## src/rtl/scb_pkg.sv

```systemverilog
// scb_table shared package: default widths, entry bundle type and
// a lowest-set-bit helper used by the insert and write-back encoders.
package scb_pkg;

  localparam int NUM_CELLS_D = 8;
  localparam int W_PIP_D     = 2;
  localparam int W_PA_RX_D   = 5;
  localparam int W_STATE_D   = 7;
  localparam int LSB_W       = 64;

  typedef struct packed {
    logic                 inused;
    logic [W_PIP_D-1:0]   pip;
    logic [W_PA_RX_D-1:0] rd;
    logic [W_STATE_D-1:0] state;
  } scb_entry_t;

  function automatic int lsb_idx(input logic [LSB_W-1:0] v);
    lsb_idx = 0;
    for (int i = LSB_W - 1; i >= 0; i--) begin
      if (v[i]) lsb_idx = i;
    end
  endfunction

endpackage

```

## src/rtl/scb_entry.sv

```systemverilog
// scb_table entry: in-use flag plus pip/rd/countdown fields.
// Flush wins over load; load wins over write-back free.
module scb_entry
  import scb_pkg::*;
#(
  parameter int W_PIP   = W_PIP_D,
  parameter int W_PA_RX = W_PA_RX_D,
  parameter int W_STATE = W_STATE_D
) (
  input  logic               clk,
  input  logic               rst_n,
  input  logic               load,
  input  logic               free,
  input  logic               flush,
  input  logic [W_PIP-1:0]   ld_pip,
  input  logic [W_PA_RX-1:0] ld_rd,
  input  logic [W_STATE-1:0] ld_lat,
  output logic               inused,
  output logic [W_PIP-1:0]   pip,
  output logic [W_PA_RX-1:0] rd,
  output logic [W_STATE-1:0] state
);

  // occupancy flag, the only field that is reset
  always_ff @(posedge clk or negedge rst_n) begin
    if (!rst_n)     inused <= 1'b0;
    else if (flush) inused <= 1'b0;
    else if (load)  inused <= 1'b1;
    else if (free)  inused <= 1'b0;
  end

  // payload load and countdown; holds at zero until freed
  always_ff @(posedge clk) begin
    if (load) begin
      pip   <= ld_pip;
      rd    <= ld_rd;
      state <= ld_lat;
    end else if (inused && state != '0) begin
      state <= state - 1'b1;
    end
  end

endmodule

```

## src/rtl/scb_table.sv

```systemverilog
// scb_table: N-entry issue scoreboard with write-back arbitration,
// RAW and write-back hazard detection. Optional: SCB_OCC_CNT_EN.
module scb_table
  import scb_pkg::*;
#(
  parameter int NUM_CELLS = NUM_CELLS_D,
  parameter int W_PIP     = W_PIP_D,
  parameter int W_PA_RX   = W_PA_RX_D,
  parameter int W_STATE   = W_STATE_D,
  parameter int W_IDX     = $clog2(NUM_CELLS)
) (
  input  logic               clk,
  input  logic               rst_n,
  input  logic               i_flush,
  input  logic               i_ins_valid,
  output logic               o_ins_ready,
  input  logic [W_PIP-1:0]   i_ins_pip,
  input  logic [W_PA_RX-1:0] i_ins_rd,
  input  logic [W_STATE-1:0] i_ins_lat,
  output logic [W_IDX-1:0]   o_ins_idx,
  output logic               o_wb_valid,
  input  logic               i_wb_ready,
  output logic [W_PIP-1:0]   o_wb_pip,
  output logic [W_PA_RX-1:0] o_wb_rd,
  output logic [W_IDX-1:0]   o_wb_idx,
  input  logic [W_PA_RX-1:0] i_rs0,
  input  logic [W_PA_RX-1:0] i_rs1,
  output logic               o_raw0,
  output logic               o_raw1,
  output logic               o_full,
`ifdef SCB_OCC_CNT_EN
  output logic [W_IDX:0]     o_occ,
`endif
  output logic               o_hz_wb
);

  logic [NUM_CELLS-1:0] used;
  logic [NUM_CELLS-1:0] cand;
  logic [NUM_CELLS-1:0] load;
  logic [NUM_CELLS-1:0] free;
  logic [NUM_CELLS-1:0] hz_hit;
  logic [NUM_CELLS-1:0] raw0_hit;
  logic [NUM_CELLS-1:0] raw1_hit;

  logic [W_PIP-1:0]   pip   [NUM_CELLS];
  logic [W_PA_RX-1:0] rd    [NUM_CELLS];
  logic [W_STATE-1:0] state [NUM_CELLS];

  logic ins_acc;
  logic wb_acc;

  for (genvar g = 0; g < NUM_CELLS; g++) begin : g_cell
    scb_entry #(
      .W_PIP   (W_PIP),
      .W_PA_RX (W_PA_RX),
      .W_STATE (W_STATE)
    ) u_entry (
      .clk    (clk),
      .rst_n  (rst_n),
      .load   (load[g]),
      .free   (free[g]),
      .flush  (i_flush),
      .ld_pip (i_ins_pip),
      .ld_rd  (i_ins_rd),
      .ld_lat (i_ins_lat),
      .inused (used[g]),
      .pip    (pip[g]),
      .rd     (rd[g]),
      .state  (state[g])
    );

    assign cand[g]     = used[g] & (state[g] == '0);
    assign hz_hit[g]   = used[g] & (state[g] == i_ins_lat);
    assign raw0_hit[g] = used[g] & (rd[g] == i_rs0);
    assign raw1_hit[g] = used[g] & (rd[g] == i_rs1);
    assign load[g]     = ins_acc & (o_ins_idx == W_IDX'(g));
    assign free[g]     = wb_acc & (o_wb_idx == W_IDX'(g));
  end

  assign o_ins_idx   = W_IDX'(lsb_idx(LSB_W'(~used)));
  assign o_full      = &used;
  assign o_hz_wb     = |hz_hit;
  assign o_ins_ready = i_ins_valid & ~o_full & ~o_hz_wb & ~i_flush;
  assign ins_acc     = o_ins_ready;

  assign o_wb_idx    = W_IDX'(lsb_idx(LSB_W'(cand)));
  assign o_wb_valid  = |cand;
  assign o_wb_pip    = o_wb_valid ? pip[o_wb_idx] : '0;
  assign o_wb_rd     = o_wb_valid ? rd[o_wb_idx] : '0;
  assign wb_acc      = o_wb_valid & i_wb_ready;

  assign o_raw0 = (i_rs0 != '0) & (|raw0_hit);
  assign o_raw1 = (i_rs1 != '0) & (|raw1_hit);

`ifdef SCB_OCC_CNT_EN
  localparam int W_OCC = W_IDX + 1;

  // occupancy counter tracking accepted inserts and freed entries
  always_ff @(posedge clk or negedge rst_n) begin
    if (!rst_n)       o_occ <= '0;
    else if (i_flush) o_occ <= '0;
    else              o_occ <= o_occ + W_OCC'(ins_acc) - W_OCC'(wb_acc);
  end

  a_occ : assert property (@(posedge clk) disable iff (!rst_n)
    int'(o_occ) == $countones(used));
`endif

endmodule

```

## config.mk

```make
export PLATFORM = ihp-sg13g2
export DESIGN_NAME = scb_table
export DESIGN_NICKNAME = d
export VERILOG_FILES = /design/src/rtl/scb_pkg.sv /design/src/rtl/scb_entry.sv /design/src/rtl/scb_table.sv
export SDC_FILE = /design/constraint.sdc
export NUM_CORES = 1
export LEC_CHECK = 0
export BUFFER_PORTS_ARGS = -buffer_cell sg13g2_buf_2
export CORE_MARGIN = 20
export CORE_UTILIZATION = 45
export DETAILED_ROUTE_END_ITERATION = 10
export PLACE_DENSITY = 0.61
export SLEW_MARGIN = 10
export SYNTH_ARGS = -nofsm -noshare
export SYNTH_HDL_FRONTEND = slang
export SYNTH_SLANG_ARGS = --single-unit
export TNS_END_PERCENT = 20
```

## constraint.sdc

```tcl
create_clock -name clk -period 2.79 [get_ports clk]
set_clock_uncertainty 0.15 [all_clocks]
set_input_delay 0.837 -clock clk [delete_from_list [all_inputs] [get_ports clk]]
set_output_delay 0.837 -clock clk [all_outputs]
set_load 0.1 [all_outputs]
```

# Word level (Yosys, flattened, before mapping)
# Index checks and enable logic that the tools add are counted.
# totals
regBits	120
input_bits	29
output_inout_bits	19
wordCells	307
# classes
addsub	8
order_cmp	1
eq_ne	38
muxes	120
bitwise	59
reduce_logical	49
# ops
operator	count
$mux 3	72
$mux 7	16
$eq 5x5->1	16
$not 8->64	1
$eq 7x7->1	8
$logic_not 7->1	8
$reduce_bool 7->1	8
$sub 7x1->7 const B	8
$and 1x1->1	54
$reduce_or 8->1	4
$eq 3x3->1 const B	8
$mux 1	24
$reduce_bool 3->1	8
$reduce_bool 2->1	8
$bmux 5 s3	1
$mux 5	3
$eq 3x2->1 const B	4
$reduce_bool 5->1	2
$logic_and 1x1->1	8
$reduce_and 8->1	1
$bmux 2 s3	1
$eq 3x1->1 const B	2
$logic_not 3->1	2
$mux 2	3
other kinds (3)	5

# Depth between registers and ports, before layout
# Gate-level depths: netlist of the first run.
# depth
word_depth	69
ltp_mapped	12
depth_no_buf	7

# By module
# A second synthesis of the first run with hierarchy kept.
# hier_totals
hier_cells	967
hier_area_um2	15214.2
# modules_own_cells
module	instances	cells_per_inst	area_per_inst_um2	seq_area_each_um2
scb_entry	8	69	1293.5	734.8
scb_table	1	415	4866.1	0.0

# Least setup slack after synthesis of the first run
# Ideal clock, no wire load.
# synth_path
path_type	input to output
from	input port i_ins_lat[2]
to	output port o_ins_ready
arrival_time_ns	2.296
required_time_ns	1.803
path_slack_ns	-0.493
cell_stages	10
n_path_buf	4
path_cell_list	buf_16 buf_16 xor2_1 nor4_1 a22oi_1 nand4_1 buf_4 or2_1 buf_8 nor2_1
# synth_between
elab_chain_len	6
word_cells_on_any_way	20
cone_classes	8 x eq/ne; 11 x bitwise; 1 x reduce/logical
# synth_rtl
item	line	source
from (decl)	scb_table.sv:19	input logic [W_STATE-1:0] i_ins_lat,
$eq 7x7->1	scb_table.sv:73	assign hz_hit[g] = used[g] & (state[g] == i_ins_lat);
$and 1x1->1	scb_table.sv:73	
$reduce_or 8->1 *	scb_table.sv:82	assign o_hz_wb = |hz_hit;
via o_hz_wb	scb_table.sv:34	output logic o_hz_wb
$not 1->1 *	scb_table.sv:83	assign o_ins_ready = i_ins_valid & ~o_full & ~o_hz_wb & ~i_flush;
$and 1x1->1 * (2 in series)	scb_table.sv:83	
to (decl)	scb_table.sv:16	output logic o_ins_ready,
# The timed path passes the listed nets; every way through them passes the cells marked *.

# Worst setup path after layout of the first run
# layout_path
from	register g_cell[3].u_entry.state[4]
to	output port o_wb_pip[1]
# layout_between
elab_chain_len	11
word_cells_on_any_way	12
cone_classes	8 x mux; 2 x bitwise; 2 x reduce/logical
# layout_rtl
item	line	source
from (decl)	scb_entry.sv:21	output logic [W_STATE-1:0] state
from (signal assigned)	scb_entry.sv:37	state <= ld_lat;
from (signal assigned)	scb_entry.sv:39	state <= state - 1'b1;
$logic_not 7->1 *	scb_table.sv:72	assign cand[g] = used[g] & (state[g] == '0);
$and 1x1->1 *	scb_table.sv:72	
$mux 3 (4 in series)	scb_pkg.sv:21	if (v[i]) lsb_idx = i;
$not 3->4 (implied by the code)	scb_table.sv:88	assign o_wb_pip = o_wb_valid ? pip[o_wb_idx] : '0;
$bmux 2 s3	scb_table.sv:88	
$mux 2 (implied by the code) (2 in series)	scb_table.sv:88	
$mux 2 *	scb_table.sv:88	
to (decl)	scb_table.sv:23	output logic [W_PIP-1:0] o_wb_pip,
# Every way passes the cells marked *; elsewhere a longest branch is shown, timed or not. The select of a mux whose other input is x is not followed.

==> results of run 1 <==
synthesized netlist by cell type (all sizes together), types with 6 or more instances:
master  number  share of area
buf         78          0.084
o21ai       30          0.018
nand2b      17          0.010
xor2       130           0.12
mux2       131           0.16
nor2b       15         0.0091
nand4       14          0.010
nor4        59          0.044
nand2       29          0.014
a21oi        9         0.0057
inv         29          0.011
nand3       25          0.015
nor2        43          0.020
a21o        11         0.0091
nor3        34          0.021
or2          6         0.0036
dfrbpq     120           0.38
xnor2       38          0.036
or4          9         0.0085
state kept, by name, indices dropped and copies added (netlist names):
signal and cells:
g_cell.u_entry.pip 16, g_cell.u_entry.inused 8, g_cell.u_entry.rd 40, g_cell.u_entry.state 56
how the worst max path moves through the flow:
stage                                    start          end  slack [ns]  cells past startpoint
global route        g_cell[4].u_entry.state[5]   o_wb_rd[3]       -0.37                     11
global placement                  i_ins_lat[6]  o_ins_ready       -0.17                     10
finish              g_cell[3].u_entry.state[4]  o_wb_pip[1]       -0.21                     10
floorplan           g_cell[0].u_entry.state[1]  o_wb_pip[1]       -0.43                     10
detailed placement                i_ins_lat[6]  o_ins_ready       -0.14                     10
CTS                 g_cell[6].u_entry.state[2]   o_wb_rd[3]       -0.29                     11
cell families after synthesis:
logic type	count (synthesis)	share of synthesized area
XOR/XNOR	168	0.159
AND/OR/NAND/NOR	264	0.166
AO/OA/AOI/OAI	58	0.0390
flip-flops	120	0.384
other	1	0.000474
multiplexers	131	0.157
buffers and inverters	107	0.0944
per-stage QoR:
| stage | power (mW) | utilization |
|---|---|---|
| 2_1_floorplan | 3.74 | - |
| 3_3_place_gp | 3.97 | 0.518 |
| 3_5_place_dp | 3.99 | 0.518 |
| 4_1_cts | 6.45 | 0.571 |
| 5_1_grt | 6.69 | 0.575 |
| 6_report | 6.45 | 0.575 |
placed cells by master (no fill, tap or decap), types with 4 or more instances in the layout:
master,Yosys,layout
a22oi_1,5,5
nor4_2,3,13
or4_1,9,9
nor3_2,1,8
buf_8,6,52
xnor2_1,38,38
buf_2,16,50
inv_1,27,35
a21oi_1,8,6
nand2b_1,16,16
mux2_1,118,118
a21o_1,11,11
buf_16,13,28
mux2_2,13,13
nor4_1,56,46
nor2_1,43,42
nand3_1,25,25
buf_1,30,124
xor2_1,130,130
dfrbpq_1,120,117
nand4_1,14,14
o21ai_1,30,30
nand2_1,29,26
buf_4,13,18
nor3_1,33,26
or2_1,6,6
nor2b_1,14,14
or3_1,4,4
tiehi,1,112
report_power, final:
part           switching, mW  internal [mW]
registers              0.220           2.76
logic                  0.481          0.579
clock network          0.701           1.71
total                   1.40           5.04
critical path: stages, from the launching register on:
cell and delay, ns:
dfrbpq_1 0.17, or4_1 0.26, or4_1 0.21, a21o_1 0.12
o21ai_1 0.13, buf_8 0.12, buf_4 0.10, mux2_1 0.16
o21ai_1 0.16, nor3_2 0.09, buf_16 0.10
metal layers:
layer | part of all wire | global-route usage
Metal4 | 0.026 | 0
Metal3 | 0.43 | 0.135
Metal5 | 0 | 0
Metal2 | 0.54 | 0.222
timing repair:
item,CTS,global route
resized for setup,18,14
endpoints found under the setup margin,15,15
pin swaps,14,14
setup buffers,20,1
area by class of cell:
class	instances	area, um^2	area share
clock buffers	49	1500	0.0785
clock inverters	8	43.5	0.00227
multi-input cells	621	8160	0.425
repair buffers	223	2610	0.136
tie cells	112	813	0.0424
inverters	29	161	0.00842
flip-flops and latches	120	5880	0.307
==> summary.txt, run 1 <==
Total wire length = 32800 um
Clock sinks = 120
Wl on Metal2 = 17700 um
Sequential share of the synthesized area = 0.384
Die Area = 50400 um^2
Vias per inst = 5.87
Cells after synthesis = 849
DR pass1 iterations = 4
Chip height = 224 um
Max transition margin = 0.871
Wire length on Metal3 = 14200 um
Syn. warnings = 1
Cell variety after synth = 38
Core Area = 33400 um^2
Final WS setup = -0.212 ns
Remaining Overflow, GRT = 0
Layout cell share with drive strength beyond 1 = 0.169
Cell area after synthesis = 15300 um^2
Min cycle time layout = 3.00 ns
Clock Latency Late Sink = 0.37 ns
Hold Path Class = reg -> reg
# fillers = 1778
Total track usage = 0.0870
Ys flop type = dfrbpq_1
Hold Worst Slack = 0.166 ns
Worst vdd ir = 4.81 mV
Max clock buf depth = 3
Root Buffer = buf_8
Run status = finished, violations left
CP max FO = 5
Sum Neg Setup Slack = -1.55 ns
Leakage = 1030 nW
Worst Hold Launch = g_cell[1].u_entry.pip[1]
CP required = 1.80 ns
Starting density of the core = 0.459
H-tree depth = 5
Worst hold stages = 1
Worst hold endpoint = g_cell[1].u_entry.pip[1]
CTS tree = done
Design Area, Final = 19200 um^2
Critical Path Source Type = flip-flop
Tap Cells = 0
Max-fanout violation count = 1
Detailed placer's ending HPWL = 25000 um
R2R setup slack = 0.42 ns
Reg2reg end = g_cell[6].u_entry.state[3]
Vias in the first global route = 7081
Via count = 6817
Reg2reg start = g_cell[6].u_entry.state[2]
Failing checks = max-fanout violations, negative setup slack
Final Cycle Share = 1.08
CP Class = reg -> out
Endpoint class of the critical path = output pin
IO buf count = 47
Placer Congestion = 0.507
Wire per inst = 28.2 um
Largest net degree at the start of global routing = 17
Worst slack, placed = -0.140 ns
Syn Area/Cell = 18.0 um^2
# diodes = 0
Worst-Margin Slew = 0.324 ns
Residual DRC = 0
Layout Cells excl Fill = 1162
Max Slew Vio Count = 0
PD cells = 336 nW/um^2
Io pins = 48
Initial antenna violation count = 0
Final hold vios = 0
Nets = 1185
Site Rows = 48
Max Cap Viol = 0
Placed Area = 17300 um^2
TritonCTS Buffers = 49
R2R depth = 24
Placed cells = 1084
Die X = 224 um
Final setup violating endpoints = 9
#FFs+latches synth = 120
FMAX = 333 MHz
Hold buffers post-CTS = 0
Metal4 wire length = 846 um
First-pass GRT wire length = 49900 um
Worst Path Arrival = 2.02 ns
CTS clk-pin slew, worst paths = 0.02 ns
Starting DRC count in detailed routing = 313
Final antenna-violating net count = 0
Area delta synth->final = 25.3%
RSZ-0062 raised after global routing = yes
No activity file was read; power rests on OpenSTA's default activity.
==> run 2, diff against run 1 <==
--- a/config.mk
+++ b/config.mk
@@ -6,10 +6,13 @@
 export NUM_CORES = 1
 export LEC_CHECK = 0
 export BUFFER_PORTS_ARGS = -buffer_cell sg13g2_buf_2
+export CORE_ASPECT_RATIO = 2
 export CORE_MARGIN = 20
 export CORE_UTILIZATION = 45
+export CTS_CLUSTER_DIAMETER = 30
 export DETAILED_ROUTE_END_ITERATION = 10
 export PLACE_DENSITY = 0.61
+export SKIP_CTS_REPAIR_TIMING = 1
 export SLEW_MARGIN = 10
 export SYNTH_ARGS = -nofsm -noshare
 export SYNTH_HDL_FRONTEND = slang
==> run 2 against run 1 <==
  * The run still ends with max-fanout violations, negative setup slack unresolved
  * Register-to-register slack hardly changed
  * Flip-flop and latch count stayed put
  * Wire length grew 8.5%
  * Power is essentially flat
  * Global-route usage is 0.77 points higher
  * Via count is 3.7% higher
  * First-iteration DRC count increased by 59%
  * Maximum frequency down 2.3%
  * Sequential share of layout area up 0.18 points
  * Hold slack hardly changed
  * Core utilization fell by 0.47 points
  * Largest power group unchanged
==> summary.txt, run 2 (synthesized netlist as in run 1, its figures left out) <==
Final setup violating endpoints = 12 (+3)
Wire length on Metal3 = 11800 um (-17%)
Starting DRC count in detailed routing = 497 (+59%)
Max transition margin = 0.865 (-0.00607)
Worst Hold Launch = g_cell[1].u_entry.pip[0]
Total wire length = 35600 um (+8.5%)
Core Area = 33400 um^2 (+0.24%)
Total track usage = 0.0947 (+0.00774)
Initial antenna violation count = 0 (unchanged)
CTS clk-pin slew, worst paths = 0.02 ns (about the same)
Worst-Margin Slew = 0.339 ns (+0.0152 ns)
# diodes = 0 (unchanged)
Residual DRC = 0 (unchanged)
R2R depth = 10 (-58%)
Hold Path Class = reg -> reg
Placed Area = 17300 um^2 (+0.12%)
Register area = 5880 um^2 (unchanged)
Root Buffer = buf_8
Wire per inst = 31.0 um (+10%)
Final WS setup = -0.283 ns (-0.0711 ns)
Layout Cells excl Fill = 1147 (-1.3%)
Grt Metal4 use = 0.00968 (+0.00968)
Starting density of the core = 0.458 (-0.00110)
Run status = finished, violations left
Worst path slowest cell = or4_1
CP required = 1.80 ns (about the same)
Endpoint class of the critical path = output pin
Chip height = 301 um (+34%)
Design Area, Final = 19100 um^2 (-0.58%)
Failing checks = max-fanout violations, negative setup slack
Worst vdd ir = 12.9 mV (+170%)
H-tree depth = 5 (unchanged)
Layout cell share with drive strength beyond 1 = 0.182 (+0.0135)
DR pass1 iterations = 5 (+1)
Die Area = 51200 um^2 (+1.8%)
Largest net degree at the start of global routing = 17 (unchanged)
PD cells = 338 nW/um^2 (+0.63%)
Reg2reg end = g_cell[4].u_entry.state[6]
Max Cap Viol = 0 (unchanged)
Largest regs = g_cell.u_entry.state (56), g_cell.u_entry.rd (40), g_cell.u_entry.pip (16)
Die X = 170 um (-24%)
Metal4 wire length = 2880 um (+240%)
TritonCTS Buffers = 49 (unchanged)
Layer with the highest usage = Metal2
Most common cell after layout, fill and taps aside = xor2_1
Remaining Overflow, GRT = 0 (unchanged)
Most frequent cells in the layout = xor2_1, dfrbpq_1, mux2_1
CP Class = reg -> out
Final antenna-violating net count = 0 (unchanged)
Placer Congestion = 0.511 (+0.67%)
Metal2 usage = 0.282 (+0.0593)
Worst setup path startpoint = g_cell[3].u_entry.state[0]
Total power = 6.45 mW (about the same)
Site Rows = 68 (+42%)
Nets = 1170 (-1.3%)
Via count = 7069 (+3.7%)
Clock Latency Late Sink = 0.37 ns (about the same)
CTS tree = done
Reg2reg start = g_cell[1].u_entry.inused
Final Cycle Share = 1.10 (+0.0255)
Max-fanout violation count = 1 (unchanged)
Max Slew Vio Count = 0 (unchanged)
Area delta synth->final = 24.6%
Worst hold stages = 1 (unchanged)
Critical Path Source Type = flip-flop
Worst hold endpoint = g_cell[1].u_entry.pip[0]
Final hold vios = 0 (unchanged)
Vias per inst = 6.16 (+5.1%)
CP max FO = 8 (+3)
FMAX = 325 MHz (-2.3%)
Clock sinks = 120 (unchanged)
CP peak stage delay = 0.26 ns (about the same)
Tap Cells = 0 (unchanged)
Vias in the first global route = 6825 (-3.6%)
Multi-input gate area = 8150 um^2 (about the same)
Number of flip-flops in the largest register = 56 (unchanged)
Placed cells = 1087 (+0.28%)
Max clock buf depth = 3 (unchanged)
Critical path cell sequence = or4_1 -> or4_1 -> a21o_1 -> o21ai_1 -> buf_8 -> mux2_1 -> a22oi_1 -> nand3_1 -> buf_4 -> buf_16
Wl on Metal2 = 20800 um (+17%)
Worst slack, placed = -0.199 ns (-0.0595 ns)
Leakage = 1030 nW (+0.31%)
Worst Path Arrival = 2.09 ns (+0.07 ns)
Reg with most FFs = g_cell.u_entry.state
Detailed placer's ending HPWL = 28200 um (+13%)
IO buf count = 47 (unchanged)
Io pins = 48 (unchanged)
Top cell by count, worst path = or4_1
First-pass GRT wire length = 52000 um (+4.2%)
# fillers = 1843 (+3.7%)
Grt Metal3 use = 0.109 (-0.0260)
RSZ-0062 raised after global routing = yes
Min cycle time layout = 3.07 ns (+0.0711 ns)
R2R setup slack = 0.43 ns (about the same)
## run 2: cell count changes in the layout (fill, tap and decap cells not counted), sizes merged
cell / before / now
buf: 272 / 257
## run 2: worst max-delay path by stage
stage,cells past startpoint,to,slack (ns)
finish,10,o_wb_rd[0],-0.28
global route,10,o_wb_rd[0],-0.42
CTS,10,o_wb_pip[1],-0.44
detailed placement,12,g_cell[4].u_entry.state[6],-0.20
global placement,12,g_cell[4].u_entry.state[6],-0.21
floorplan,10,o_wb_pip[1],-0.43
## run 2: final cells by class
class	instances	share of cell area
Multi-Input combinational cell	621	0.428
Sequential cell	120	0.309
Timing Repair Buffer	208	0.131
Clock buffer	49	0.0789
Tie cell	112	0.0427
Inverter	29	0.00876
Clock inverter	8	0.00228
## run 2: report_power, final
part | internal (mW) | switching [mW]
sequential | 2.76 | 0.207
clock | 1.71 | 0.693
combinational | 0.565 | 0.518
## run 2: worst max-delay path: cells and delay by family (launching register included)
kind                   cells  cell delay [ns]
muxes                      1             0.18
buffers and inverters      3             0.33
DFF                        1             0.17
AOI/OAI and AO/OA          3             0.43
and+or+nand+nor            3             0.61
## run 2: through the flow
step / hold WS (ns) / setup TNS [ns] / util
global placement: 0.158 / -4.23 / 0.517
finish: 0.165 / -2.09 / 0.570
CTS: 0.169 / -3.43 / 0.563
global route: 0.178 / -3.56 / 0.570
detailed placement: 0.159 / -3.95 / 0.517
floorplan: 0.149 / -1.60 / -
## run 2: metal layers
layer   part of all wire  vias to the layer above
Metal1                 -                     3509
Metal3              0.33                      298
Metal5           0.00042                        -
Metal4             0.081                        2
Metal2              0.59                     3260
==> run 3, diff against run 2 <==
--- a/config.mk
+++ b/config.mk
@@ -11,6 +11,7 @@
 export CORE_UTILIZATION = 45
 export CTS_CLUSTER_DIAMETER = 30
 export DETAILED_ROUTE_END_ITERATION = 10
+export MAX_ROUTING_LAYER = Metal4
 export PLACE_DENSITY = 0.61
 export SKIP_CTS_REPAIR_TIMING = 1
 export SLEW_MARGIN = 10
==> run 3 against run 2 <==
  * The run still ends with max-fanout violations, negative setup slack unresolved
  * Core utilization is essentially flat
  * Setup slack gained 0.016 ns
  * Via count grew 0.33%
  * Die area is the same
  * Largest power group unchanged
  * Critical endpoint unchanged
  * Global-route usage grew 3.7 points
==> summary.txt, run 3 (synthesized netlist as in run 1, its figures left out) <==
Most frequent cells in the layout = xor2_1, dfrbpq_1, mux2_1
Multi-input gate area = 8140 um^2 (about the same)
Root Buffer = buf_8
Top cell by count, worst path = or4_1
Run status = finished, violations left
Nets = 1170 (unchanged)
Max-fanout violation count = 1 (unchanged)
Via count = 7092 (+0.33%)
Final Cycle Share = 1.10 (-0.00563)
Chip height = 301 um (unchanged)
Io pins = 48 (unchanged)
Initial antenna violation count = 0 (unchanged)
Total wire length = 35500 um (about the same)
Residual DRC = 0 (unchanged)
Final WS setup = -0.268 ns (+0.0157 ns)
CP required = 1.80 ns (about the same)
Worst hold stages = 1 (unchanged)
DR pass1 iterations = 5 (unchanged)
Largest regs = g_cell.u_entry.state (56), g_cell.u_entry.rd (40), g_cell.u_entry.pip (16)
Most common cell after layout, fill and taps aside = xor2_1
Max transition margin = 0.856 (-0.00916)
Layout Cells excl Fill = 1147 (unchanged)
Wire per inst = 31.0 um (about the same)
Clock sinks = 120 (unchanged)
Clock Latency Late Sink = 0.37 ns (about the same)
# fillers = 1844 (+0.054%)
Max clock buf depth = 3 (unchanged)
Final antenna-violating net count = 0 (unchanged)
Wl on Metal2 = 20500 um (-1.4%)
Die X = 170 um (unchanged)
Detailed placer's ending HPWL = 28200 um (unchanged)
First-pass GRT wire length = 52000 um (about the same)
Die Area = 51200 um^2 (unchanged)
Core Area = 33400 um^2 (unchanged)
Tap Cells = 0 (unchanged)
Sum Neg Setup Slack = -2.03 ns (+0.0580 ns)
Total track usage = 0.131 (+0.0366)
IO buf count = 47 (unchanged)
CTS clk-pin slew, worst paths = 0.02 ns (about the same)
Endpoint class of the critical path = output pin
Placed Area = 17300 um^2 (unchanged)
Reg2reg start = g_cell[1].u_entry.inused
Site Rows = 68 (unchanged)
TritonCTS Buffers = 49 (unchanged)
Register area = 5880 um^2 (unchanged)
Critical Path Source Type = flip-flop
Worst Path Arrival = 2.07 ns (-0.02 ns)
Max Slew Vio Count = 0 (unchanged)
Worst vdd ir = 12.9 mV (about the same)
Min cycle time layout = 3.06 ns (-0.0157 ns)
PD cells = 338 nW/um^2 (about the same)
Number of flip-flops in the largest register = 56 (unchanged)
Vias in the first global route = 6861 (+0.53%)
CTS tree = done
Vias per inst = 6.18 (+0.33%)
Placer Congestion = 0.631 (+24%)
Design Area, Final = 19100 um^2 (about the same)
Metal4 wire length = 3260 um (+13%)
CP peak stage delay = 0.26 ns (about the same)
Hold Path Class = reg -> reg
Reg with most FFs = g_cell.u_entry.state
Placed cells = 1087 (unchanged)
Starting density of the core = 0.458 (unchanged)
Layout cell share with drive strength beyond 1 = 0.182 (unchanged)
Worst-Margin Slew = 0.362 ns (+0.0230 ns)
Leakage = 1030 nW (about the same)
Total power = 6.45 mW (about the same)
Wire length on Metal3 = 11700 um (-0.72%)
Largest net degree at the start of global routing = 17 (unchanged)
R2R depth = 10 (unchanged)
Max Cap Viol = 0 (unchanged)
Area delta synth->final = 24.5% (about the same)
Worst Hold Launch = g_cell[1].u_entry.pip[1]
Worst setup path startpoint = g_cell[3].u_entry.state[1]
Remaining Overflow, GRT = 0 (unchanged)
# diodes = 0 (unchanged)
CP Class = reg -> out
CP max FO = 8 (unchanged)
Worst path slowest cell = or4_1
Final setup violating endpoints = 12 (unchanged)
H-tree depth = 5 (unchanged)
Starting DRC count in detailed routing = 451 (-9.3%)
Failing checks = max-fanout violations, negative setup slack
Final hold vios = 0 (unchanged)
FMAX = 327 MHz (+0.51%)
Critical path cell sequence = or4_1 -> or4_1 -> a21o_1 -> o21ai_1 -> buf_8 -> mux2_1 -> a22oi_1 -> nand3_1 -> buf_4 -> buf_16
RSZ-0062 raised after global routing = yes
run 3: changes by cell type in the layout (fill, tap and decap cells not counted):
cell	before	now
nor4_1	47	48
nor2_1	40	39
nor4_2	12	11
nor2_2	3	4
run 3: per-stage QoR:
stage | hold WS [ns] | utilization | setup slack (ns)
2_1_floorplan | 0.149 | - | -0.426
3_3_place_gp | 0.158 | 0.517 | -0.215
3_5_place_dp | 0.159 | 0.517 | -0.199
4_1_cts | 0.169 | 0.563 | -0.444
5_1_grt | 0.178 | 0.570 | -0.422
6_report | 0.164 | 0.570 | -0.268
run 3: final timing paths:
check                                        endpoint  slack [ns]
setup / recovery                           o_wb_rd[0]       -0.27
hold / removal               g_cell[1].u_entry.pip[1]        0.16
setup reg to reg           g_cell[4].u_entry.state[6]        0.42
hold reg to reg              g_cell[1].u_entry.pip[1]        0.16
max in group asynchronous    g_cell[7].u_entry.inused        1.87
min in group asynchronous    g_cell[4].u_entry.inused        0.59
run 3: layer usage:
metal | track usage | share of wire
Metal4 | 0.0107 | 0.092
Metal3 | 0.108 | 0.33
Metal2 | 0.282 | 0.58
Metal5 | - | 0
run 3: power by group:
part           total [mW]  switching (mW)  internal [mW]
clock network        2.40           0.694           1.71
logic                1.08           0.516          0.564
registers            2.97           0.206           2.76
total                6.45            1.42           5.03
run 3: final cells by class:
class                   instances  share of cell area
inverters                      29             0.00876
multi-input cells             621               0.428
flip-flops and latches        120               0.309
tie cells                     112              0.0427
clock inverters                 8             0.00229
repair buffers                208               0.131
clock buffers                  49              0.0790
run 3: worst max-delay path, delay by kind of cell, from the launching register on:
kind                   cells  cell delay [ns]
and+or+nand+nor            3             0.60
DFF                        1             0.18
muxes                      1             0.18
buffers and inverters      3             0.33
AOI/OAI and AO/OA          3             0.42
